The PDK used here is IHP SG13G2 with a modified .lib file: the timing, capacitance and power values were changed, while the .lef, .gds and wire RC files are unchanged. All results below are for the modified .lib, and differ from what the original PDK gives.

## src/rtl/mem_arbiter.sv

```systemverilog
// Round-robin arbiter sharing one single-port data memory among NUM_CORES cores.
// Define MEM_ARB_LOCK_EN to honour core_lock (exclusive ownership via a LOCKED state).
module mem_arbiter #(
    parameter int NUM_CORES = 4,
    parameter int ADDR_W    = 16,
    parameter int DATA_W    = 16
) (
    input  logic                        clk,
    input  logic                        reset,
    input  logic [NUM_CORES-1:0]        core_req,
    input  logic [NUM_CORES-1:0]        core_wr,
    input  logic [NUM_CORES-1:0]        core_lock,
    input  logic [NUM_CORES*ADDR_W-1:0] core_addr,
    input  logic [NUM_CORES*DATA_W-1:0] core_wdata,
    output logic [NUM_CORES-1:0]        core_gnt,
    output logic [NUM_CORES-1:0]        core_rvalid,
    output logic [DATA_W-1:0]           core_rdata,
    output logic [ADDR_W-1:0]           mem_address,
    output logic [DATA_W-1:0]           mem_data_in,
    output logic                        mem_write,
    output logic                        mem_read,
    input  logic [DATA_W-1:0]           mem_data_out
);

    localparam int PTR_W = (NUM_CORES > 1) ? $clog2(NUM_CORES) : 1;

    logic [PTR_W-1:0] ptr;
    logic [PTR_W-1:0] ptr_next;
    logic [PTR_W-1:0] sel_idx;
    logic [PTR_W-1:0] cand;
    logic             sel_valid;
    logic             sel_wr;
    int               rr_idx;

`ifdef MEM_ARB_LOCK_EN
    typedef enum logic {UNLOCKED, LOCKED} state_t;

    state_t           state;
    state_t           state_next;
    logic [PTR_W-1:0] owner;
    logic [PTR_W-1:0] owner_next;
    logic             sel_lock;
`else
    logic             unused_lock;
    assign unused_lock = ^core_lock;
`endif

    function automatic logic [PTR_W-1:0] wrap_inc(input logic [PTR_W-1:0] k);
        if (int'(k) == NUM_CORES - 1) begin
            return '0;
        end
        return k + 1'b1;
    endfunction

    // Pick the first requester at or after ptr; a lock owner overrides the search.
    always_comb begin
        sel_valid = 1'b0;
        sel_idx   = '0;
        cand      = '0;
        rr_idx    = 0;
        for (int off = 0; off < NUM_CORES; off++) begin
            rr_idx = (int'(ptr) + off) % NUM_CORES;
            cand   = PTR_W'(rr_idx);
            if (!sel_valid && core_req[cand]) begin
                sel_valid = 1'b1;
                sel_idx   = cand;
            end
        end
`ifdef MEM_ARB_LOCK_EN
        if (state == LOCKED) begin
            sel_valid = core_req[owner];
            sel_idx   = owner;
        end
`endif
        if (reset) begin
            sel_valid = 1'b0;
        end
    end

    always_comb begin
        core_gnt    = '0;
        mem_address = '0;
        mem_data_in = '0;
        mem_write   = 1'b0;
        mem_read    = 1'b0;
        sel_wr      = core_wr[sel_idx];
        if (sel_valid) begin
            core_gnt[sel_idx] = 1'b1;
            mem_address       = core_addr[int'(sel_idx)*ADDR_W +: ADDR_W];
            mem_data_in       = core_wdata[int'(sel_idx)*DATA_W +: DATA_W];
            mem_write         = sel_wr;
            mem_read          = ~sel_wr;
        end
    end

    always_comb begin
        ptr_next = ptr;
`ifdef MEM_ARB_LOCK_EN
        state_next = state;
        owner_next = owner;
        sel_lock   = core_lock[sel_idx];
        if (sel_valid) begin
            case (state)
                UNLOCKED: begin
                    if (sel_lock) begin
                        state_next = LOCKED;
                        owner_next = sel_idx;
                    end else begin
                        ptr_next = wrap_inc(sel_idx);
                    end
                end
                LOCKED: begin
                    if (!sel_lock) begin
                        state_next = UNLOCKED;
                        ptr_next   = wrap_inc(owner);
                    end
                end
                default: state_next = UNLOCKED;
            endcase
        end
`else
        if (sel_valid) begin
            ptr_next = wrap_inc(sel_idx);
        end
`endif
    end

`ifdef MEM_ARB_LOCK_EN
    always_ff @(posedge clk) begin
        if (reset) begin
            state <= UNLOCKED;
            owner <= '0;
        end else begin
            state <= state_next;
            owner <= owner_next;
        end
    end
`endif

    // Read data is captured on the accept edge so it is seen by the core one cycle later.
    always_ff @(posedge clk) begin
        if (reset) begin
            ptr         <= '0;
            core_rvalid <= '0;
            core_rdata  <= '0;
        end else begin
            ptr         <= ptr_next;
            core_rvalid <= '0;
            if (sel_valid && !sel_wr) begin
                core_rvalid[sel_idx] <= 1'b1;
                core_rdata           <= mem_data_out;
            end
        end
    end

endmodule

```

## config.mk

```make
export PLATFORM = ihp-sg13g2
export DESIGN_NAME = mem_arbiter
export DESIGN_NICKNAME = d
export VERILOG_FILES = /design/src/rtl/mem_arbiter.sv
export SDC_FILE = /design/constraint.sdc
export NUM_CORES = 1
export LEC_CHECK = 0
export ABC_AREA = 0
export BUFFER_PORTS_ARGS = -buffer_cell sg13g2_buf_2
export CORE_AREA = 18 18 128 121
export CTS_CLUSTER_DIAMETER = 80
export DETAILED_ROUTE_END_ITERATION = 8
export DIE_AREA = 0 0 146 139
export LIB_FILES = /design/modified/sg13g2_stdcell_typ_1p20V_25C.lib
export PLACE_DENSITY = 0.79
export SYNTH_ARGS = -nofsm -noshare
export SYNTH_HDL_FRONTEND = slang
export SYNTH_SLANG_ARGS = --single-unit
```

## constraint.sdc

```tcl
create_clock -name clk -period 4.9 [get_ports clk]
set_clock_uncertainty 0.2 [all_clocks]
set_input_delay 0.245 -clock clk [delete_from_list [all_inputs] [get_ports clk]]
set_output_delay 0.245 -clock clk [all_outputs]
set_load 0.01 [all_outputs]
```

## ihp-sg13g2_excerpts/config.mk

```make
# Some lines of ihp-sg13g2/config.mk
# The design's config.mk overrides what is set with ?=.
export DONT_USE_CELLS += \
sg13g2_lgcp_1 \
sg13g2_sighold \
sg13g2_slgcp_1 \
sg13g2_dfrbp_2
export MIN_ROUTING_LAYER    ?= Metal2
export MAX_ROUTING_LAYER    ?= Metal5
```

## ihp-sg13g2_excerpts/tech.lef

```lef
# Some lines of ihp-sg13g2/lef/sg13g2_tech.lef
LAYER Metal2
  TYPE ROUTING ;
  DIRECTION VERTICAL ;
  PITCH 0.48 ;
  WIDTH 0.20 ;
END Metal2
LAYER Metal3
  TYPE ROUTING ;
  DIRECTION HORIZONTAL ;
  PITCH 0.42 ;
  WIDTH 0.20 ;
END Metal3
LAYER Metal4
  TYPE ROUTING ;
  DIRECTION VERTICAL ;
  PITCH 0.48 ;
  WIDTH 0.20 ;
END Metal4
LAYER Metal5
  TYPE ROUTING ;
  DIRECTION HORIZONTAL ;
  PITCH 0.42 ;
  WIDTH 0.20 ;
END Metal5
# Some lines of ihp-sg13g2/lef/sg13g2_stdcell.lef
SITE CoreSite
  CLASS CORE ;
  SIZE 0.48 BY 3.78 ;
END CoreSite
```

## ihp-sg13g2_excerpts/setRC.tcl

```tcl
# Some lines of ihp-sg13g2/setRC.tcl
# Resistance in kohm and capacitance in pF, per um of wire. Final timing uses extracted values instead.
set_layer_rc -layer Metal2 -resistance 2.53519E-03 -capacitance 1.69121E-04
set_layer_rc -layer Metal3 -resistance 1.54329E-03 -capacitance 1.82832E-04
set_layer_rc -layer Metal4 -resistance 6.31424E-04 -capacitance 1.66454E-04
set_layer_rc -layer Metal5 -resistance 6.84051E-04 -capacitance 8.57431E-05
set_wire_rc -signal -resistance 2.07259E-03 -capacitance 1.73072E-04
set_wire_rc -clock -resistance 2.48603E-03 -capacitance 1.44812E-04
```

## ihp-sg13g2_excerpts/modified/cells.lib

```liberty
/* modified .lib (not the original values) */
/* An excerpt, not the whole library; the values are the modified ones that the flow read. Cells:
   for some kinds of gate, the type with the most instances after synthesis of the first run. It
   also covers part of the worst setup path after layout of the first run. Some of that path's arcs
   have their delay table, with only the index points near the path's slews and loads. Further
   tables are examples, with their first few index points only. Everything else is left out. */
/* /design/modified/sg13g2_stdcell_typ_1p20V_25C.lib (modified) */
library (sg13g2_stdcell_typ_1p20V_25C) {
  delay_model : table_lookup;
  capacitive_load_unit (1,pf);
  leakage_power_unit : "1pW";
  time_unit : "1ns";
  voltage_unit : "1V";
  input_threshold_pct_fall : 50;
  input_threshold_pct_rise : 50;
  nom_voltage : 1.2;
  output_threshold_pct_fall : 50;
  output_threshold_pct_rise : 50;
  slew_lower_threshold_pct_fall : 20;
  slew_lower_threshold_pct_rise : 20;
  slew_upper_threshold_pct_fall : 80;
  slew_upper_threshold_pct_rise : 80;
  power_lut_template (POWER_7x7ds1) {
    variable_1 : input_transition_time;
    variable_2 : total_output_net_capacitance;
  }
  lu_table_template (TIMING_DELAY_7x7ds1) {
    variable_1 : input_net_transition;
    variable_2 : total_output_net_capacitance;
  }
  power_lut_template (passive_POWER_7x1ds1) {
    variable_1 : input_transition_time;
  }
  cell (sg13g2_a21oi_1) {
    area : 9.072;
    pin (Y) {
      direction : "output";
      function : "!((A1*A2)+B1)";
      timing () {
        related_pin : "A1";
        timing_sense : negative_unate;
        timing_type : combinational;
        cell_rise (TIMING_DELAY_7x7ds1) {
          index_1 ("0.0186, 0.0966");
          index_2 ("0.001, 0.0234");
          values ( \
            "0.0548849, 0.209083", \
            "0.0849979, 0.24706" \
          );
        }
      }
    }
    pin (A1) {
      direction : "input";
      capacitance : 0.00217002;
      rise_capacitance : 0.00214986;
      fall_capacitance : 0.00219018;
    }
    pin (A2) {
      direction : "input";
      capacitance : 0.00219563;
      rise_capacitance : 0.00222899;
      fall_capacitance : 0.00216228;
    }
    pin (B1) {
      direction : "input";
      capacitance : 0.00207237;
      rise_capacitance : 0.00212314;
      fall_capacitance : 0.00202161;
    }
  }
  cell (sg13g2_a221oi_1) {
    area : 14.5152;
    cell_leakage_power : 101.028;
    pin (Y) {
      direction : "output";
      function : "!((A1*A2)+(B1*B2)+C1)";
      internal_power () {
        related_pin : "C1";
        rise_power (POWER_7x7ds1) {
          index_1 ("0.0186, 0.0966");
          index_2 ("0.001, 0.0234, 0.039");
          values ( \
            "0.00235232, 0.00254955, 0.00255021", \
            "0.00226188, 0.00239871, 0.00242054" \
          );
        }
      }
    }
    pin (A1) {
      direction : "input";
      capacitance : 0.00213592;
      rise_capacitance : 0.0021177;
      fall_capacitance : 0.00215413;
    }
    pin (A2) {
      direction : "input";
      capacitance : 0.00216178;
      rise_capacitance : 0.00219655;
      fall_capacitance : 0.00212702;
    }
    pin (B1) {
      direction : "input";
      capacitance : 0.00210566;
      rise_capacitance : 0.00209967;
      fall_capacitance : 0.00211165;
    }
    pin (B2) {
      direction : "input";
      capacitance : 0.00217482;
      rise_capacitance : 0.00222138;
      fall_capacitance : 0.00212828;
    }
    pin (C1) {
      direction : "input";
      capacitance : 0.00205625;
      rise_capacitance : 0.00211203;
      fall_capacitance : 0.00200047;
    }
  }
  cell (sg13g2_and2_1) {
    area : 9.072;
    cell_leakage_power : 100.455;
    pin (X) {
      direction : "output";
      function : "(A*B)";
      timing () {
        related_pin : "A";
        timing_sense : positive_unate;
        timing_type : combinational;
        cell_rise (TIMING_DELAY_7x7ds1) {
          index_1 ("0.0186, 0.0966");
          index_2 ("0.001, 0.0234");
          values ( \
            "0.0941424, 0.191816", \
            "0.139852, 0.238908" \
          );
        }
      }
      internal_power () {
        related_pin : "B";
        rise_power (POWER_7x7ds1) {
          index_1 ("0.0186, 0.0966");
          index_2 ("0.001, 0.0234");
          values ( \
            "0.00627756, 0.00660088", \
            "0.00607951, 0.00636894" \
          );
        }
      }
    }
    pin (A) {
      direction : "input";
      capacitance : 0.0020849;
      rise_capacitance : 0.00208638;
      fall_capacitance : 0.00208341;
    }
    pin (B) {
      direction : "input";
      capacitance : 0.00207962;
      rise_capacitance : 0.00212339;
      fall_capacitance : 0.00203585;
    }
  }
  cell (sg13g2_buf_1) {
    area : 7.2576;
    cell_leakage_power : 141.206;
    pin (X) {
      direction : "output";
      function : "A";
    }
    pin (A) {
      direction : "input";
      capacitance : 0.00187861;
      rise_capacitance : 0.00190297;
      fall_capacitance : 0.00185426;
    }
  }
  cell (sg13g2_buf_2) {
    area : 9.072;
    pin (X) {
      direction : "output";
      function : "A";
      timing () {
        related_pin : "A";
        timing_sense : positive_unate;
        timing_type : combinational;
        cell_rise (TIMING_DELAY_7x7ds1) {
          index_1 ("0.0186, 0.0966, 0.174");
          index_2 ("0.001, 0.0468");
          values ( \
            "0.0723281, 0.162801", \
            "0.120626, 0.212493", \
            "0.151876, 0.245653" \
          );
        }
      }
    }
    pin (A) {
      direction : "input";
      capacitance : 0.00217399;
      rise_capacitance : 0.00221029;
      fall_capacitance : 0.00213768;
    }
  }
  cell (sg13g2_dfrbpq_1) {
    area : 48.9888;
    cell_leakage_power : 464.57;
    pin (Q) {
      direction : "output";
      function : "IQ";
      timing () {
        related_pin : "CLK";
        timing_sense : non_unate;
        timing_type : rising_edge;
        cell_fall (TIMING_DELAY_7x7ds1) {
          index_1 ("0.0186, 0.0966");
          index_2 ("0.001, 0.0234");
          values ( \
            "0.225256, 0.305312", \
            "0.280165, 0.360405" \
          );
        }
      }
    }
    pin (CLK) {
      direction : "input";
      capacitance : 0.00252041;
      rise_capacitance : 0.00270211;
      fall_capacitance : 0.00230842;
      internal_power () {
        rise_power (passive_POWER_7x1ds1) {
          index_1 ("0.0186, 0.0966");
          values ( \
            "0.0111573, 0.0107671" \
          );
        }
      }
    }
    pin (D) {
      direction : "input";
      capacitance : 0.00129185;
      rise_capacitance : 0.00128267;
      fall_capacitance : 0.00130105;
    }
    pin (RESET_B) {
      direction : "input";
      capacitance : 0.00462886;
      rise_capacitance : 0.0046379;
      fall_capacitance : 0.00462133;
    }
    ff (IQ,IQN) {
      clear : "RESET_B'";
      clocked_on : "CLK";
      next_state : "D";
    }
  }
  cell (sg13g2_inv_1) {
    area : 5.4432;
    cell_leakage_power : 63.6332;
    pin (Y) {
      direction : "output";
      function : "!(A)";
      timing () {
        related_pin : "A";
        timing_sense : negative_unate;
        timing_type : combinational;
        cell_rise (TIMING_DELAY_7x7ds1) {
          index_1 ("0.0186, 0.0966");
          index_2 ("0.001, 0.0234, 0.039");
          values ( \
            "0.03496, 0.144325, 0.217833", \
            "0.0677168, 0.216544, 0.292981" \
          );
        }
      }
    }
    pin (A) {
      direction : "input";
      capacitance : 0.00232263;
      rise_capacitance : 0.00236455;
      fall_capacitance : 0.00228073;
    }
  }
  cell (sg13g2_mux2_1) {
    area : 18.144;
    cell_leakage_power : 209.388;
    pin (X) {
      direction : "output";
      function : "(!S*A0)+(S*A1)";
      timing () {
        related_pin : "A0";
        timing_sense : positive_unate;
        timing_type : combinational;
        cell_rise (TIMING_DELAY_7x7ds1) {
          index_1 ("0.0186, 0.0966");
          index_2 ("0.001, 0.0234");
          values ( \
            "0.099536, 0.188509", \
            "0.144279, 0.233672" \
          );
        }
      }
    }
    pin (A0) {
      direction : "input";
      capacitance : 0.00239127;
      rise_capacitance : 0.00242779;
      fall_capacitance : 0.00235475;
    }
    pin (A1) {
      direction : "input";
      capacitance : 0.00248076;
      rise_capacitance : 0.00251713;
      fall_capacitance : 0.0024444;
    }
    pin (S) {
      direction : "input";
      capacitance : 0.00434327;
      rise_capacitance : 0.00438307;
      fall_capacitance : 0.00430347;
    }
  }
  cell (sg13g2_nand2_1) {
    area : 7.2576;
    cell_leakage_power : 83.683;
    pin (Y) {
      direction : "output";
      function : "!(A*B)";
      timing () {
        related_pin : "B";
        timing_sense : negative_unate;
        timing_type : combinational;
        cell_fall (TIMING_DELAY_7x7ds1) {
          index_1 ("0.0186, 0.0966, 0.174");
          index_2 ("0.001, 0.0234, 0.039");
          values ( \
            "0.0427743, 0.156373, 0.234068", \
            "0.0728272, 0.201373, 0.280024", \
            "0.0902449, 0.239558, 0.322082" \
          );
        }
      }
    }
    pin (A) {
      direction : "input";
      capacitance : 0.00196243;
      rise_capacitance : 0.0019908;
      fall_capacitance : 0.00193407;
    }
    pin (B) {
      direction : "input";
      capacitance : 0.00202512;
      rise_capacitance : 0.0021053;
      fall_capacitance : 0.00194494;
    }
  }
  cell (sg13g2_nor2_2) {
    area : 10.8864;
    pin (Y) {
      direction : "output";
      function : "!(A+B)";
      timing () {
        related_pin : "B";
        timing_sense : negative_unate;
        timing_type : combinational;
        cell_rise (TIMING_DELAY_7x7ds1) {
          index_1 ("0.0966, 0.174");
          index_2 ("0.001, 0.0234");
          values ( \
            "0.10317, 0.266484", \
            "0.124292, 0.323226" \
          );
        }
      }
    }
    pin (A) {
      direction : "input";
      capacitance : 0.00475872;
      rise_capacitance : 0.00472123;
      fall_capacitance : 0.00479621;
    }
    pin (B) {
      direction : "input";
      capacitance : 0.00459554;
      rise_capacitance : 0.00471592;
      fall_capacitance : 0.00447516;
    }
  }
  cell (sg13g2_nor2b_1) {
    area : 9.072;
    cell_leakage_power : 79.4574;
    pin (Y) {
      direction : "output";
      function : "!(A+!B_N)";
    }
    pin (A) {
      direction : "input";
      capacitance : 0.00239725;
      rise_capacitance : 0.00245785;
      fall_capacitance : 0.00233666;
    }
    pin (B_N) {
      direction : "input";
      capacitance : 0.00185806;
      rise_capacitance : 0.00188283;
      fall_capacitance : 0.00183331;
    }
  }
  cell (sg13g2_o21ai_1) {
    area : 9.072;
    cell_leakage_power : 91.1808;
    pin (Y) {
      direction : "output";
      function : "!((A1+A2)*B1)";
      timing () {
        related_pin : "A1";
        timing_sense : negative_unate;
        timing_type : combinational;
        cell_rise (TIMING_DELAY_7x7ds1) {
          index_1 ("0.0186, 0.0966, 0.174");
          index_2 ("0.001, 0.0234");
          values ( \
            "0.0735256, 0.24599", \
            "0.104883, 0.281635", \
            "0.125272, 0.312142" \
          );
        }
      }
    }
    pin (A1) {
      direction : "input";
      capacitance : 0.00276467;
      rise_capacitance : 0.00284063;
      fall_capacitance : 0.00268871;
    }
    pin (A2) {
      direction : "input";
      capacitance : 0.00273929;
      rise_capacitance : 0.00289258;
      fall_capacitance : 0.002586;
    }
    pin (B1) {
      direction : "input";
      capacitance : 0.0026319;
      rise_capacitance : 0.00270569;
      fall_capacitance : 0.0025581;
    }
  }
  cell (sg13g2_or2_1) {
    area : 9.072;
    cell_leakage_power : 121.789;
    pin (X) {
      direction : "output";
      function : "(A+B)";
      timing () {
        related_pin : "A";
        timing_sense : positive_unate;
        timing_type : combinational;
        cell_rise (TIMING_DELAY_7x7ds1) {
          index_1 ("0.0186, 0.0966");
          index_2 ("0.001, 0.0234, 0.039");
          values ( \
            "0.0715857, 0.155373, 0.210533", \
            "0.118784, 0.203236, 0.258463" \
          );
        }
      }
    }
    pin (A) {
      direction : "input";
      capacitance : 0.00172812;
      rise_capacitance : 0.00172151;
      fall_capacitance : 0.00173473;
    }
    pin (B) {
      direction : "input";
      capacitance : 0.00160798;
      rise_capacitance : 0.00164427;
      fall_capacitance : 0.00157169;
    }
  }
  cell (sg13g2_tiehi) {
    area : 7.2576;
    cell_leakage_power : 74.9053;
    pin (L_HI) {
      direction : "output";
      function : "1";
    }
  }
}
```

The following results are with the modified .lib, not the original.
# Word-level counts from Yosys, hierarchy flattened
# Index checks and enable logic that the tools add are counted.
[word_totals]
wordCells = 58
register_bits = 22
in_bits = 158
[classes]
order_cmp = 6
add_sub_neg = 4
n_eq_ne = 1
n_bitwise = 2
reduce_logical = 10
n_mux = 30
shifts = 2
[ops]
columns = ["operator", "count"]
rows = [
  ["variable part select 64 x 7 -> 16 bit", 2],
  ["two-way mux 16 bit", 2],
  ["less-than comparator 2 x 3 -> 1 bit (second input constant)", 5],
  ["two-way mux 1 bit", 15],
  ["two-way mux 2 bit", 6],
  ["binary-select mux 1 bit (select 2 bit)", 5],
  ["logical AND 1 bit", 5],
  ["adder 2 x 1 -> 2 bit (second input constant)", 2],
  ["adder 2 bit (second input constant)", 2],
  ["logical NOT 1 bit", 4],
  ["two-way mux 4 bit", 1],
  ["demux 1 bit (select 2 bit)", 1],
  ["equality test 2 x 1 -> 1 bit (second input constant)", 1],
  [">= comparator 2 x 1 -> 1 bit (second input constant)", 1],
  ["NOT 1 bit", 2],
  ["OR reduction 2 bit", 1],
]

# Depth between registers and ports, before layout
# Gate-level depths: netlist of the first run.
[depth]
word_depth = 18
mapped_depth = 9

# Worst setup path before layout of the first run
# OpenSTA, ideal clock, no wires.
[synth_timing]
path_kind = "reg-to-reg"
start = "reg ptr[1]"
end = "reg core_rdata[0]"
arrival_time_ps = 1456
path_stages_with_launch = 10
n_path_buf = 4
required_ps = 4517
path_slack_ps = 3062
setup_time_ps = 183
path_cell_list = "dfrbpq_1 buf_8 a21o_1 a221oi_1 buf_4 a221oi_1 and3_1 buf_8 buf_16 mux2_1"
[synth_via]
elab_chain_len = 16
[synth_rtl]
columns = ["item", "line", "text"]
rows = [
  ["from (decl)", "27", "logic [PTR_W-1:0] ptr;"],
  ["from (signal assigned)", "147", "ptr <= ptr_next;"],
  ["branches (longest 15 deep; another with adder 2 x 1 -> 2 bit)", "--", ""],
  ["logical AND 1 bit *", "149", "if (sel_valid && !sel_wr) begin"],
  ["to (signal assigned)", "151", "core_rdata <= mem_data_out;"],
  ["to (decl)", "17", "output logic [DATA_W-1:0] core_rdata,"],
]
# Mark *: on every way between the ends. The select of a mux whose other input is x is not followed.
# A chain may end at the register's enable or synchronous reset.

# Worst setup path in the final report of the first run
[layout_timing]
start = "reg ptr[1]"
end = "out mem_data_in[12]"
[layout_via]
elab_chain_len = 14
[layout_rtl]
columns = ["item", "line", "text"]
rows = [
  ["branches (longest 13 deep; another with adder 2 x 1 -> 2 bit)", "--", ""],
  ["two-way mux 16 bit *", "87", "if (sel_valid) begin"],
  ["to (decl)", "19", "output logic [DATA_W-1:0] mem_data_in,"],
]
# Marks and branches as above.

# Use of the excerpt's cells after synthesis of the first run
[synth_cells_by_type]
columns = ["cell_type", "count", "area_um2"]
rows = [
  ["a221oi_1", 36, 522.5],
  ["a21oi_1", 36, 326.6],
  ["and2_1", 35, 317.5],
  ["nor2b_1", 35, 317.5],
  ["nand2_1", 34, 246.8],
  ["dfrbpq_1", 22, 1077.8],
  ["buf_1", 18, 130.6],
  ["mux2_1", 16, 290.3],
  ["inv_1", 10, 54.4],
  ["buf_2", 4, 36.3],
  ["o21ai_1", 4, 36.3],
  ["or2_1", 4, 36.3],
  ["nor2_2", 1, 10.9],
  ["tiehi", 1, 7.3],
  ["types not in the excerpt (14)", 26, 328.3],
  ["total", 282, 3739.4],
]

# Cell delays on the worst setup path of the routed design of the first run
# Extracted parasitics: loads include the wires, and delays are computed at the effective capacitance, not at the whole load.
[layout_launch]
path_kind = "reg-to-output"
launch_clk_at_ns = 0.2386
[layout_arcs]
columns = ["cell_type", "pins", "edges", "wire_delay_in_ns", "in_slew_ns", "fanout", "output_load_pF", "arc_delay_ns"]
rows = [
  ["dfrbpq_1", "CLK->Q", "rise->fall", 0.0000, 0.0494, 3, 0.0106, 0.2811],
  ["buf_1", "A->X", "fall->fall", 0.0001, 0.0598, 8, 0.0294, 0.1796],
  ["nor2_1", "A->Y", "fall->rise", 0.0002, 0.1248, 1, 0.0030, 0.1656],
  ["a221oi_1", "B2->Y", "rise->fall", 0.0000, 0.1077, 2, 0.0084, 0.1372],
  ["nor2_2", "B->Y", "fall->rise", 0.0001, 0.1349, 3, 0.0124, 0.2055],
  ["buf_1", "A->X", "rise->rise", 0.0001, 0.1685, 8, 0.0316, 0.2475],
  ["buf_1", "A->X", "rise->rise", 0.0005, 0.1743, 6, 0.0177, 0.1984],
  ["buf_1", "A->X", "rise->rise", 0.0000, 0.1057, 6, 0.0260, 0.2049],
  ["buf_1", "A->X", "rise->rise", 0.0004, 0.1447, 7, 0.0248, 0.2147],
  ["nand2_1", "B->Y", "rise->fall", 0.0004, 0.1390, 1, 0.0031, 0.0953],
  ["a21oi_1", "A1->Y", "fall->rise", 0.0000, 0.0529, 1, 0.0049, 0.0955],
  ["buf_2", "A->X", "rise->rise", 0.0000, 0.0954, 1, 0.0142, 0.1463],
]
[layout_capture]
arrival_time_ns = 2.4122
required_ns = 4.4550
path_slack_ns = 2.0428

The following results are with the modified .lib, not the original.
==> impl_results.rst, run 1 <==
.. list-table::
   :header-rows: 1

   * - Metric
     - Value
   * - Clock transition at the register clock pins on the worst setup and hold paths after CTS
     - 0.06 ns
   * - Worst reg2reg setup slack
     - 2.35 ns
   * - Outcome
     - finished clean
   * - Peak ir drop on the vdd network
     - 0.00156 V
   * - Clk buf depth
     - 2
   * - Via count of the first global-routing pass
     - 2929
   * - Synth unique cells
     - 28
   * - Class of the tightest hold or removal check
     - input port to flip-flop
   * - Largest driver fanout on the critical path
     - 8
   * - Area share of and/or/nand/nor cells after synthesis
     - 29.5%
   * - Number of failing hold endpoints at the final stage
     - 0
   * - Number of antenna violations at the first check in global routing
     - 0
   * - Number of max-fanout violations in the final report
     - 0
   * - Overall global routing resource usage
     - 9.22%
   * - Area added between synthesis and finish
     - 56.4%
   * - Setup tns final
     - 0 ns
   * - Count of final setup violators
     - 0
   * - Fraction of final layout cells with drive strength greater than 1
     - 41.6%
   * - Setup Crit Path Kind
     - flip-flop to primary output
   * - Critical Path Start Type
     - flip-flop
   * - CTS tree
     - done
   * - Detail-routed via count per cell
     - 5.37
   * - Antenna Nets Post-Route
     - 0
   * - Number of register bits inferred by synthesis
     - 22
   * - Tap Count
     - 0
   * - # Post-CTS Setup Buffers
     - 0
   * - Core outline area
     - 11200 µm²
   * - Htree depth
     - 2
   * - Most common cell on crit path
     - sg13g2_buf_1
   * - CTS Sinks
     - 22
   * - Wire length per cell
     - 27.1 µm
   * - Synthesized-area fraction occupied by xor and xnor cells
     - 0%
   * - Final weighted congestion in routability-driven placement
     - 0.639
   * - Pin count of the biggest net entering global routing
     - 9
   * - Post-detail-place hpwl
     - 12600 µm
   * - Clock tree root buffer cell
     - sg13g2_buf_4
   * - Total power density per cell area
     - 82.8 nW/µm²
   * - Hold buffer count at CTS
     - 0
   * - Min-Delay Startpoint
     - mem_data_out[8]
   * - Clock Latency Late Sink
     - 0.24 ns
   * - Multiplexer share of the synthesized area
     - 7.76%
   * - Number of max-slew violations in the final report
     - 0
   * - Destination of the worst hold path
     - core_rdata[8]
   * - Static Leakage
     - 449 nW
   * - Critical path cell sequence
     - buf_1, nor2_1, a221oi_1, nor2_2, buf_1, buf_1, buf_1, buf_1, nand2_1, a21oi_1, buf_2
   * - PostCTS Resize Cnt
     - 0
   * - Per-instance average area after synthesis
     - 13.3 µm²
   * - PortBufs
     - 211
   * - Die Height
     - 139 µm
   * - Final critical path time including I/O delays and setup
     - 2.86 ns
   * - Crit path required time
     - 4.45 ns
   * - YS warnings
     - 1
   * - Overflow left after global routing
     - 0
   * - Smallest setup slack after layout
     - 2.04 ns
   * - Element type at the critical path end
     - primary output
   * - Main combinational cell family by area after synthesis
     - simple AND/OR/NAND/NOR gates
   * - Detailed Route Iter0 Violations
     - 198
   * - Worst slack, placed
     - 2.24 ns
   * - Syn Std Cell Area
     - 3740 µm²
   * - Final-stage net count
     - 685
   * - Post-route fraction of the period consumed by the critical path
     - 58.3%
   * - Number of vias in the routed layout
     - 2832
   * - Total CTS buffers
     - 5
   * - Worst flop-to-flop path endpoint
     - core_rdata[3]
   * - Routed wire length
     - 14300 µm
   * - Antenna Cells
     - 0
   * - Slowest cell on crit path
     - sg13g2_dfrbpq_1
   * - Reg-to-reg startpoint
     - ptr[1]
   * - X dimension of the die
     - 146 µm
   * - Sequential cell area fraction in the yosys report
     - 28.8%
   * - Global-route wire length before repair
     - 20800 µm
   * - Number of max-capacitance violations reported
     - 0
   * - WHS Path Cells
     - 3
   * - Length in cells of the worst reg-to-reg path
     - 8
   * - Worst stage delay on the critical path
     - 0.28 ns
   * - TritonRoute pass-1 iters
     - 4
   * - Max Clk Rate
     - 0.350 GHz
   * - Unrepaired setup endpoints after global routing
     - no
   * - Number of placement rows
     - 27
   * - I/O pin total
     - 216
   * - Die Outline Area
     - 20300 µm²
   * - Worst Path Arrival
     - 2.41 ns
   * - Starting density of the core
     - 33.5%
   * - Count of mapped cells out of synthesis
     - 282
   * - Drc violations
     - 0
   * - Relative slew slack
     - 85.6%
   * - Post-synthesis compound-gate area fraction
     - 24.9%
   * - Slew at the pin with the worst max-slew slack
     - 0.361 ns
flip-flops by register name (all words and copies together) (netlist names):
name / flops
ptr: 2
core_rvalid: 4
core_rdata: 16
area by class of cell:
type | instances | area, µm²
Timing Repair Buffer | 243 | 2150
Tie cell | 22 | 160
Clock inverter | 2 | 10.9
Inverter | 10 | 54.4
Clock buffer | 5 | 72.6
Sequential cell | 22 | 1080
Multi-Input combinational cell | 223 | 2330
Fill cell | 693 | 5320
through the flow:
| stage | util (%) | hold WS (ns) | instance area, µm² | std cells | total power, mW |
|---|---|---|---|---|---|
| after floorplan | - | 0.289 | 3890 | 303 | 0.363 |
| after global placement | 51.6 | 0.262 | 5760 | 520 | 0.425 |
| after detailed placement | 51.6 | 0.278 | 5760 | 520 | 0.430 |
| after CTS | 52.4 | 0.177 | 5850 | 527 | 0.488 |
| after global routing | 52.4 | 0.185 | 5850 | 527 | 0.514 |
| final | 52.4 | 0.190 | 5850 | 527 | 0.484 |
logic make-up after synthesis:
family	count (synthesis)
AO/OA/AOI/OAI	80
buffers and inverters	36
flip-flops	22
multiplexers	16
other	1
AND/OR/NAND/NOR	127
power by group:
part / switching, mW / internal (mW) / total (mW)
clock: 0.0359 / 0.0214 / 0.0577
sequential: 0.00473 / 0.266 / 0.271
combinational: 0.0871 / 0.0686 / 0.156
synthesized netlist by cell type:
| master | number | share of area, % |
|---|---|---|
| sg13g2_o21ai_1 | 4 | 0.97 |
| sg13g2_nor2_2 | 1 | 0.29 |
| sg13g2_buf_1 | 18 | 3.5 |
| sg13g2_or2_1 | 4 | 0.97 |
| sg13g2_and3_1 | 1 | 0.34 |
| sg13g2_and2_1 | 35 | 8.5 |
| sg13g2_nand3_1 | 1 | 0.24 |
| sg13g2_nor2b_1 | 35 | 8.5 |
| sg13g2_tiehi | 1 | 0.19 |
| sg13g2_nand3b_1 | 1 | 0.34 |
| sg13g2_buf_8 | 2 | 1.3 |
| sg13g2_mux2_1 | 16 | 7.8 |
| sg13g2_nor2b_2 | 1 | 0.34 |
| sg13g2_buf_16 | 1 | 1.2 |
| sg13g2_nor3_1 | 3 | 0.73 |
| sg13g2_nand2_1 | 34 | 6.6 |
| sg13g2_a21o_1 | 2 | 0.68 |
| sg13g2_buf_4 | 1 | 0.39 |
| sg13g2_a221oi_1 | 36 | 14 |
| sg13g2_nor4_2 | 1 | 0.58 |
| sg13g2_nand2b_1 | 1 | 0.24 |
| sg13g2_inv_1 | 10 | 1.5 |
| sg13g2_nor2_1 | 8 | 1.6 |
| sg13g2_nand4_1 | 1 | 0.29 |
| sg13g2_a21oi_1 | 36 | 8.7 |
| sg13g2_buf_2 | 4 | 0.97 |
| sg13g2_dfrbpq_1 | 22 | 29 |
| sg13g2_a22oi_1 | 2 | 0.58 |
worst max-delay path by stage:
stage / startpoint / end / slack (ns) / cells after the start
5_1_grt: ptr[1] / mem_data_in[12] / 1.71 / 11
2_1_floorplan: ptr[1] / core_rdata[0] / 3.06 / 9
6_report: ptr[1] / mem_data_in[12] / 2.04 / 11
3_5_place_dp: core_req[0] / mem_address[2] / 2.24 / 12
4_1_cts: ptr[1] / mem_address[2] / 2.06 / 11
3_3_place_gp: core_req[0] / mem_data_in[12] / 2.28 / 12
cell usage in the layout (no fill, tap or decap):
master	instances
sg13g2_nor2b_1	35
sg13g2_nand3b_1	1
sg13g2_and3_1	1
sg13g2_nor4_2	1
sg13g2_a21o_1	2
sg13g2_nor2_1	8
sg13g2_buf_4	5
sg13g2_nor3_1	3
sg13g2_o21ai_1	4
sg13g2_buf_1	32
sg13g2_and2_1	35
sg13g2_a221oi_1	36
sg13g2_a21oi_1	36
sg13g2_buf_2	211
sg13g2_a22oi_1	2
sg13g2_mux2_1	16
sg13g2_or2_1	4
sg13g2_nand2_1	34
sg13g2_nand2b_1	1
sg13g2_tiehi	22
sg13g2_dfrbpq_1	22
sg13g2_inv_1	12
sg13g2_nor2_2	1
sg13g2_nand4_1	1
sg13g2_nand3_1	1
sg13g2_nor2b_2	1
critical path: cells and delay by family, from the launching register on:
kind            cells  cell delay [ns]
compound gates      2             0.24
flops               1             0.28
buf+inv             6             1.19
simple gates        3             0.48
layer usage:
layer   GRT usage [%]  routed length (µm)  vias to the layer above
Metal1              -                   -                     1482
Metal2           23.1                7290                     1272
Metal3           14.4                6430                       78
Metal5              0                   0                        -
Metal4          0.530                 583                        0
(Power assumes the default switching activity.)
==> inputs of run 2 (changes only) <==
--- a/config.mk
+++ b/config.mk
@@ -12,7 +12,7 @@
 export DETAILED_ROUTE_END_ITERATION = 8
 export DIE_AREA = 0 0 146 139
 export LIB_FILES = /design/modified/sg13g2_stdcell_typ_1p20V_25C.lib
-export PLACE_DENSITY = 0.79
+export PLACE_DENSITY = 0.82
 export SYNTH_ARGS = -nofsm -noshare
 export SYNTH_HDL_FRONTEND = slang
 export SYNTH_SLANG_ARGS = --single-unit
==> constraint.sdc (replaced) <==
create_clock -name clk -period 2.4 [get_ports clk]
set_clock_uncertainty 0.2 [all_clocks]
set_input_delay 0.12 -clock clk [delete_from_list [all_inputs] [get_ports clk]]
set_output_delay 0.12 -clock clk [all_outputs]
set_load 0.01 [all_outputs]
The following results are with the modified .lib, not the original.
==> impl_results.rst, run 2 (synthesis results as in run 1) <==
.. list-table::
   :header-rows: 1

   * - Metric
     - Value
   * - Outcome
     - finished clean
   * - WHS Path Cells
     - 3
   * - Peak ir drop on the vdd network
     - 0.00279 V
   * - Number of placement rows
     - 27
   * - Worst Path Arrival
     - 1.88 ns
   * - Most common library cell in the layout ignoring fill and taps
     - sg13g2_buf_2
   * - Clk buf depth
     - 2
   * - Critical Path Start Type
     - flip-flop
   * - Metal3 routed wirelength
     - 6430 µm
   * - Reg-to-reg startpoint
     - ptr[1]
   * - I/O pin total
     - 216
   * - Flip-flop count of the largest register after layout
     - 16
   * - Launch point of the critical path
     - ptr[1]
   * - Min-Delay Startpoint
     - reset
   * - Setup tns final
     - 0 ns
   * - Antenna Nets Post-Route
     - 0
   * - Overflow left after global routing
     - 0
   * - Starting density of the core
     - 33.5%
   * - Final critical path time including I/O delays and setup
     - 2.20 ns
   * - Routed wire length
     - 14200 µm
   * - CTS Sinks
     - 22
   * - Total CTS buffers
     - 5
   * - Die Outline Area
     - 20300 µm²
   * - Clock transition at the register clock pins on the worst setup and hold paths after CTS
     - 0.05 ns
   * - Detailed Route Iter0 Violations
     - 212
   * - Number of vias in the routed layout
     - 2786
   * - Clock tree root buffer cell
     - sg13g2_buf_4
   * - Length in cells of the worst reg-to-reg path
     - 7
   * - Metal2 wire length
     - 7430 µm
   * - Fraction of final layout cells with drive strength greater than 1
     - 42.9%
   * - X dimension of the die
     - 146 µm
   * - Final weighted congestion in routability-driven placement
     - 0.626
   * - Tap Count
     - 0
   * - Metal4 wire length
     - 310 µm
   * - Post-route total power
     - 1.00 mW
   * - Cell Area, Placed
     - 5810 µm²
   * - Core outline area
     - 11200 µm²
   * - Number of max-capacitance violations reported
     - 0
   * - Slowest cell on crit path
     - sg13g2_dfrbpq_1
   * - Area added between synthesis and finish
     - 59.4%
   * - Final-stage net count
     - 697
   * - Post-route fraction of the period consumed by the critical path
     - 91.6%
   * - Max Clk Rate
     - 0.455 GHz
   * - Class of the tightest hold or removal check
     - input port to flip-flop
   * - Largest driver fanout on the critical path
     - 8
   * - Number of antenna violations at the first check in global routing
     - 0
   * - Hold buffer count at CTS
     - 0
   * - Count of final setup violators
     - 0
   * - Total power density per cell area
     - 168 nW/µm²
   * - Global-route wire length before repair
     - 20900 µm
   * - Antenna Cells
     - 0
   * - Detail-routed via count per cell
     - 5.17
   * - Pin count of the biggest net entering global routing
     - 9
   * - Largest registers
     - core_rdata (16), core_rvalid (4), ptr (2)
   * - Htree depth
     - 2
   * - Overall global routing resource usage
     - 9.22%
   * - Number of failing hold endpoints at the final stage
     - 0
   * - Via count of the first global-routing pass
     - 2955
   * - Final instance area
     - 5960 µm²
   * - Critical path cell sequence
     - a21o_1, a221oi_1, buf_2, buf_1, and2_1, a221oi_1, a21oi_1, buf_2
   * - WP depth
     - 8
   * - Buffers and inverters on the worst path
     - 3
   * - Number of max-slew violations in the final report
     - 0
   * - Static Leakage
     - 446 nW
   * - Drc violations
     - 0
   * - Slew at the pin with the worst max-slew slack
     - 0.342 ns
   * - PortBufs
     - 211
   * - Clock Latency Late Sink
     - 0.24 ns
   * - Count of filler cells inserted in the layout
     - 672
   * - Number of max-fanout violations in the final report
     - 0
   * - Leading cell types in the layout, fill and taps excluded
     - 220 x sg13g2_buf_2, 36 x sg13g2_a221oi_1, 36 x sg13g2_a21oi_1
   * - Cell class contributing the biggest share of worst-path delay
     - buffers and inverters
   * - Element type at the critical path end
     - primary output
   * - TritonRoute pass-1 iters
     - 4
   * - Post-detail-place hpwl
     - 12300 µm
   * - Relative slew slack
     - 86.3%
   * - Worst stage delay on the critical path
     - 0.34 ns
   * - Setup Crit Path Kind
     - flip-flop to primary output
   * - Die Height
     - 139 µm
   * - Largest reg by FF count
     - core_rdata
   * - CTS tree
     - done
   * - Unrepaired setup endpoints after global routing
     - no
   * - Crit path required time
     - 2.08 ns
   * - Wire length per cell
     - 26.3 µm
[run 2: worst paths after layout]
kind / end / slack [ns]
hold reg to reg: core_rdata[0] / 0.41
hold / removal: ptr[1] / 0.06
setup reg to reg: core_rdata[7] / 0.21
setup / recovery: mem_address[4] / 0.20
[run 2: report_power, final]
group          switching (mW)  internal, mW
sequential             0.0106         0.543
combinational           0.181         0.145
clock                  0.0758        0.0438
total                   0.267         0.732
[run 2: routing by layer]
layer | share of wire (%) | up-vias | global-route usage [%]
Metal5 | 0 | - | 0
Metal4 | 2.2 | 0 | 0.138
Metal3 | 45 | 76 | 14.6
Metal2 | 52 | 1205 | 23.2
Metal1 | - | 1505 | -
[run 2: stage by stage]
step / util (%) / hold WS (ns) / setup WS (ns) / cells
2_1_floorplan: - / 0.156 / 0.562 / 303
3_3_place_gp: 52.0 / 0.249 / 0.299 / 526
3_5_place_dp: 52.0 / 0.250 / 0.225 / 526
4_1_cts: 52.8 / 0.0552 / 0.0676 / 533
5_1_grt: 53.4 / 0.0544 / 0.0106 / 539
6_report: 53.4 / 0.0638 / 0.202 / 539
[run 2: tightest hold or removal path, cell delays in order]
cell and delay (ns):
sg13g2_buf_2 0.09, sg13g2_buf_1 0.19, sg13g2_a21oi_1 0.07
[run 2: timing repair]
item,CTS,global route
setup endpoints to repair,0,32
setup buffers,0,6
resized for setup,0,10
[run 2: final cells by class]
type | count | area, µm² | area share [%]
clock buffers | 5 | 72.6 | 1.22
tie cells | 22 | 160 | 2.68
flip-flops and latches | 22 | 1080 | 18.1
repair buffers | 255 | 2250 | 37.7
clock inverters | 2 | 10.9 | 0.183
inverters | 10 | 54.4 | 0.913
multi-input cells | 223 | 2340 | 39.2
==> inputs of run 3 (changes only) <==
--- a/config.mk
+++ b/config.mk
@@ -12,7 +12,7 @@
 export DETAILED_ROUTE_END_ITERATION = 8
 export DIE_AREA = 0 0 146 139
 export LIB_FILES = /design/modified/sg13g2_stdcell_typ_1p20V_25C.lib
-export PLACE_DENSITY = 0.82
+export PLACE_DENSITY = 0.83
 export SYNTH_ARGS = -nofsm -noshare
 export SYNTH_HDL_FRONTEND = slang
 export SYNTH_SLANG_ARGS = --single-unit
The following results are with the modified .lib, not the original.
==> impl_results.rst, run 3 (synthesis results as in run 1) <==
.. list-table::
   :header-rows: 1

   * - Metric
     - Value
   * - Outcome
     - finished clean
   * - Htree depth
     - 2
   * - WHS Path Cells
     - 3
   * - Worst Path Arrival
     - 1.98 ns
   * - Number of antenna violations at the first check in global routing
     - 0
   * - Number of max-slew violations in the final report
     - 0
   * - Slew at the pin with the worst max-slew slack
     - 0.374 ns
   * - Tap Count
     - 0
   * - Min-Delay Startpoint
     - reset
   * - TritonRoute pass-1 iters
     - 5
   * - Element type at the critical path end
     - primary output
   * - Number of vias in the routed layout
     - 3020
   * - Class of the tightest hold or removal check
     - input port to flip-flop
   * - Largest driver fanout on the critical path
     - 8
   * - Slowest cell on crit path
     - sg13g2_dfrbpq_2
   * - CTS tree
     - done
   * - Hold buffer count at CTS
     - 0
   * - Clock Latency Late Sink
     - 0.25 ns
   * - Starting density of the core
     - 33.5%
   * - Reg-to-reg startpoint
     - ptr[1]
   * - Global-route wire length before repair
     - 21500 µm
   * - Overflow left after global routing
     - 0
   * - Area added between synthesis and finish
     - 61.6%
   * - Pin count of the biggest net entering global routing
     - 9
   * - Worst reg2reg setup slack
     - 0.23 ns
   * - Buffers and inverters on the worst path
     - 5
   * - Crit path required time
     - 2.08 ns
   * - Final-stage net count
     - 703
   * - Post-route total power
     - 1.01 mW
   * - Count of final setup violators
     - 0
   * - Most common library cell in the layout ignoring fill and taps
     - sg13g2_buf_2
   * - Detail-routed via count per cell
     - 5.54
   * - Total CTS buffers
     - 5
   * - Max Clk Rate
     - 0.435 GHz
   * - X dimension of the die
     - 146 µm
   * - Static Leakage
     - 428 nW
   * - Clock transition at the register clock pins on the worst setup and hold paths after CTS
     - 0.05 ns
   * - Clk buf depth
     - 2
   * - Die Height
     - 139 µm
   * - Via count of the first global-routing pass
     - 2947
   * - Routed wire length
     - 15000 µm
   * - Wire length per cell
     - 27.5 µm
   * - Number of failing hold endpoints at the final stage
     - 0
   * - Post-detail-place hpwl
     - 13000 µm
   * - Fraction of final layout cells with drive strength greater than 1
     - 42.9%
   * - Antenna Nets Post-Route
     - 0
   * - Worst flop-to-flop path endpoint
     - core_rdata[15]
   * - Largest reg by FF count
     - core_rdata
   * - Die Outline Area
     - 20300 µm²
   * - Peak ir drop on the vdd network
     - 0.00296 V
   * - Number of max-fanout violations in the final report
     - 0
   * - Number of placement rows
     - 27
   * - I/O pin total
     - 216
   * - Clock tree root buffer cell
     - sg13g2_buf_4
   * - Cell class contributing the biggest share of worst-path delay
     - buffers and inverters
   * - Count of filler cells inserted in the layout
     - 711
   * - Final critical path time including I/O delays and setup
     - 2.30 ns
   * - Final hold slack
     - 0.0567 ns
   * - Worst stage delay on the critical path
     - 0.30 ns
   * - Final weighted congestion in routability-driven placement
     - 0.633
   * - Antenna Cells
     - 0
   * - Number of max-capacitance violations reported
     - 0
   * - Largest registers
     - core_rdata (16), core_rvalid (4), ptr (2)
   * - Core outline area
     - 11200 µm²
   * - PortBufs
     - 211
   * - Drc violations
     - 0
   * - Cell Area, Placed
     - 5820 µm²
   * - Detailed Route Iter0 Violations
     - 306
   * - Critical path cell sequence
     - buf_1, a21o_1, a221oi_1, buf_2, buf_4, buf_4, and2_1, a221oi_1, a21oi_1, buf_2
   * - Flip-flop count of the largest register after layout
     - 16
   * - Final instance area
     - 6040 µm²
   * - Length in cells of the worst reg-to-reg path
     - 8
   * - Critical Path Start Type
     - flip-flop
   * - Post-route fraction of the period consumed by the critical path
     - 95.7%
   * - Destination of the worst hold path
     - ptr[1]
   * - Setup Crit Path Kind
     - flip-flop to primary output
   * - Total power density per cell area
     - 168 nW/µm²
   * - Leading cell types in the layout, fill and taps excluded
     - 219 x sg13g2_buf_2, 38 x sg13g2_buf_1, 36 x sg13g2_a221oi_1, 36 x sg13g2_a21oi_1
   * - Relative slew slack
     - 85.1%
   * - CTS Sinks
     - 22
   * - Overall global routing resource usage
     - 9.55%
==> run 3: layout make-up <==
cell class | instances | area [µm²] | area share (%)
flip-flops and latches | 22 | 1080 | 17.9
inverters | 10 | 54.4 | 0.901
multi-input cells | 223 | 2340 | 38.6
tie cells | 22 | 160 | 2.64
clock buffers | 5 | 72.6 | 1.20
clock inverters | 2 | 10.9 | 0.180
repair buffers | 261 | 2330 | 38.6
==> run 3: worst max-delay path by stage <==
stage | end | start | cells after the start
after CTS | mem_address[0] | ptr[1] | 10
after global placement | mem_data_in[3] | ptr[1] | 10
final | mem_address[0] | ptr[1] | 10
after global routing | mem_data_in[5] | ptr[1] | 9
after detailed placement | mem_address[0] | ptr[1] | 10
after floorplan | core_rdata[0] | ptr[1] | 9
==> run 3: worst register-to-register path: stages, from the launching register on <==
cell	delay (ns)
sg13g2_dfrbpq_2	0.30
sg13g2_buf_1	0.13
sg13g2_a21o_1	0.14
sg13g2_a221oi_1	0.10
sg13g2_buf_1	0.13
sg13g2_a221oi_1	0.18
sg13g2_and3_1	0.33
sg13g2_buf_2	0.23
sg13g2_mux2_1	0.25
==> run 3: routing by layer <==
metal	vias up	routed length, µm	GRT usage (%)
Metal1	1519	-	-
Metal2	1358	7600	25.4
Metal3	143	6420	14.3
Metal4	0	969	0
Metal5	-	0	0
==> run 3: per-stage QoR <==
stage	instances	utilization [%]	worst slack, ns	TNS [ns]
2_1_floorplan	303	-	0.562	0
3_3_place_gp	527	52.1	0.258	0
3_5_place_dp	527	52.1	0.138	0
4_1_cts	536	53.1	0.0155	0
5_1_grt	545	54.1	-0.0348	-0.269
6_report	545	54.1	0.103	0
==> run 3: power breakdown <==
part	switching [mW]	total [mW]	internal (mW)
clock	0.0790	0.123	0.0438
sequential	0.00982	0.554	0.544
combinational	0.188	0.338	0.150
total	0.277	1.01	0.737
==> run 3: what timing repair did <==
item,CTS,global route
pin swaps,0,5
gates resized for setup,4,9
endpoints found under the setup margin,22,34
setup buffers,2,9
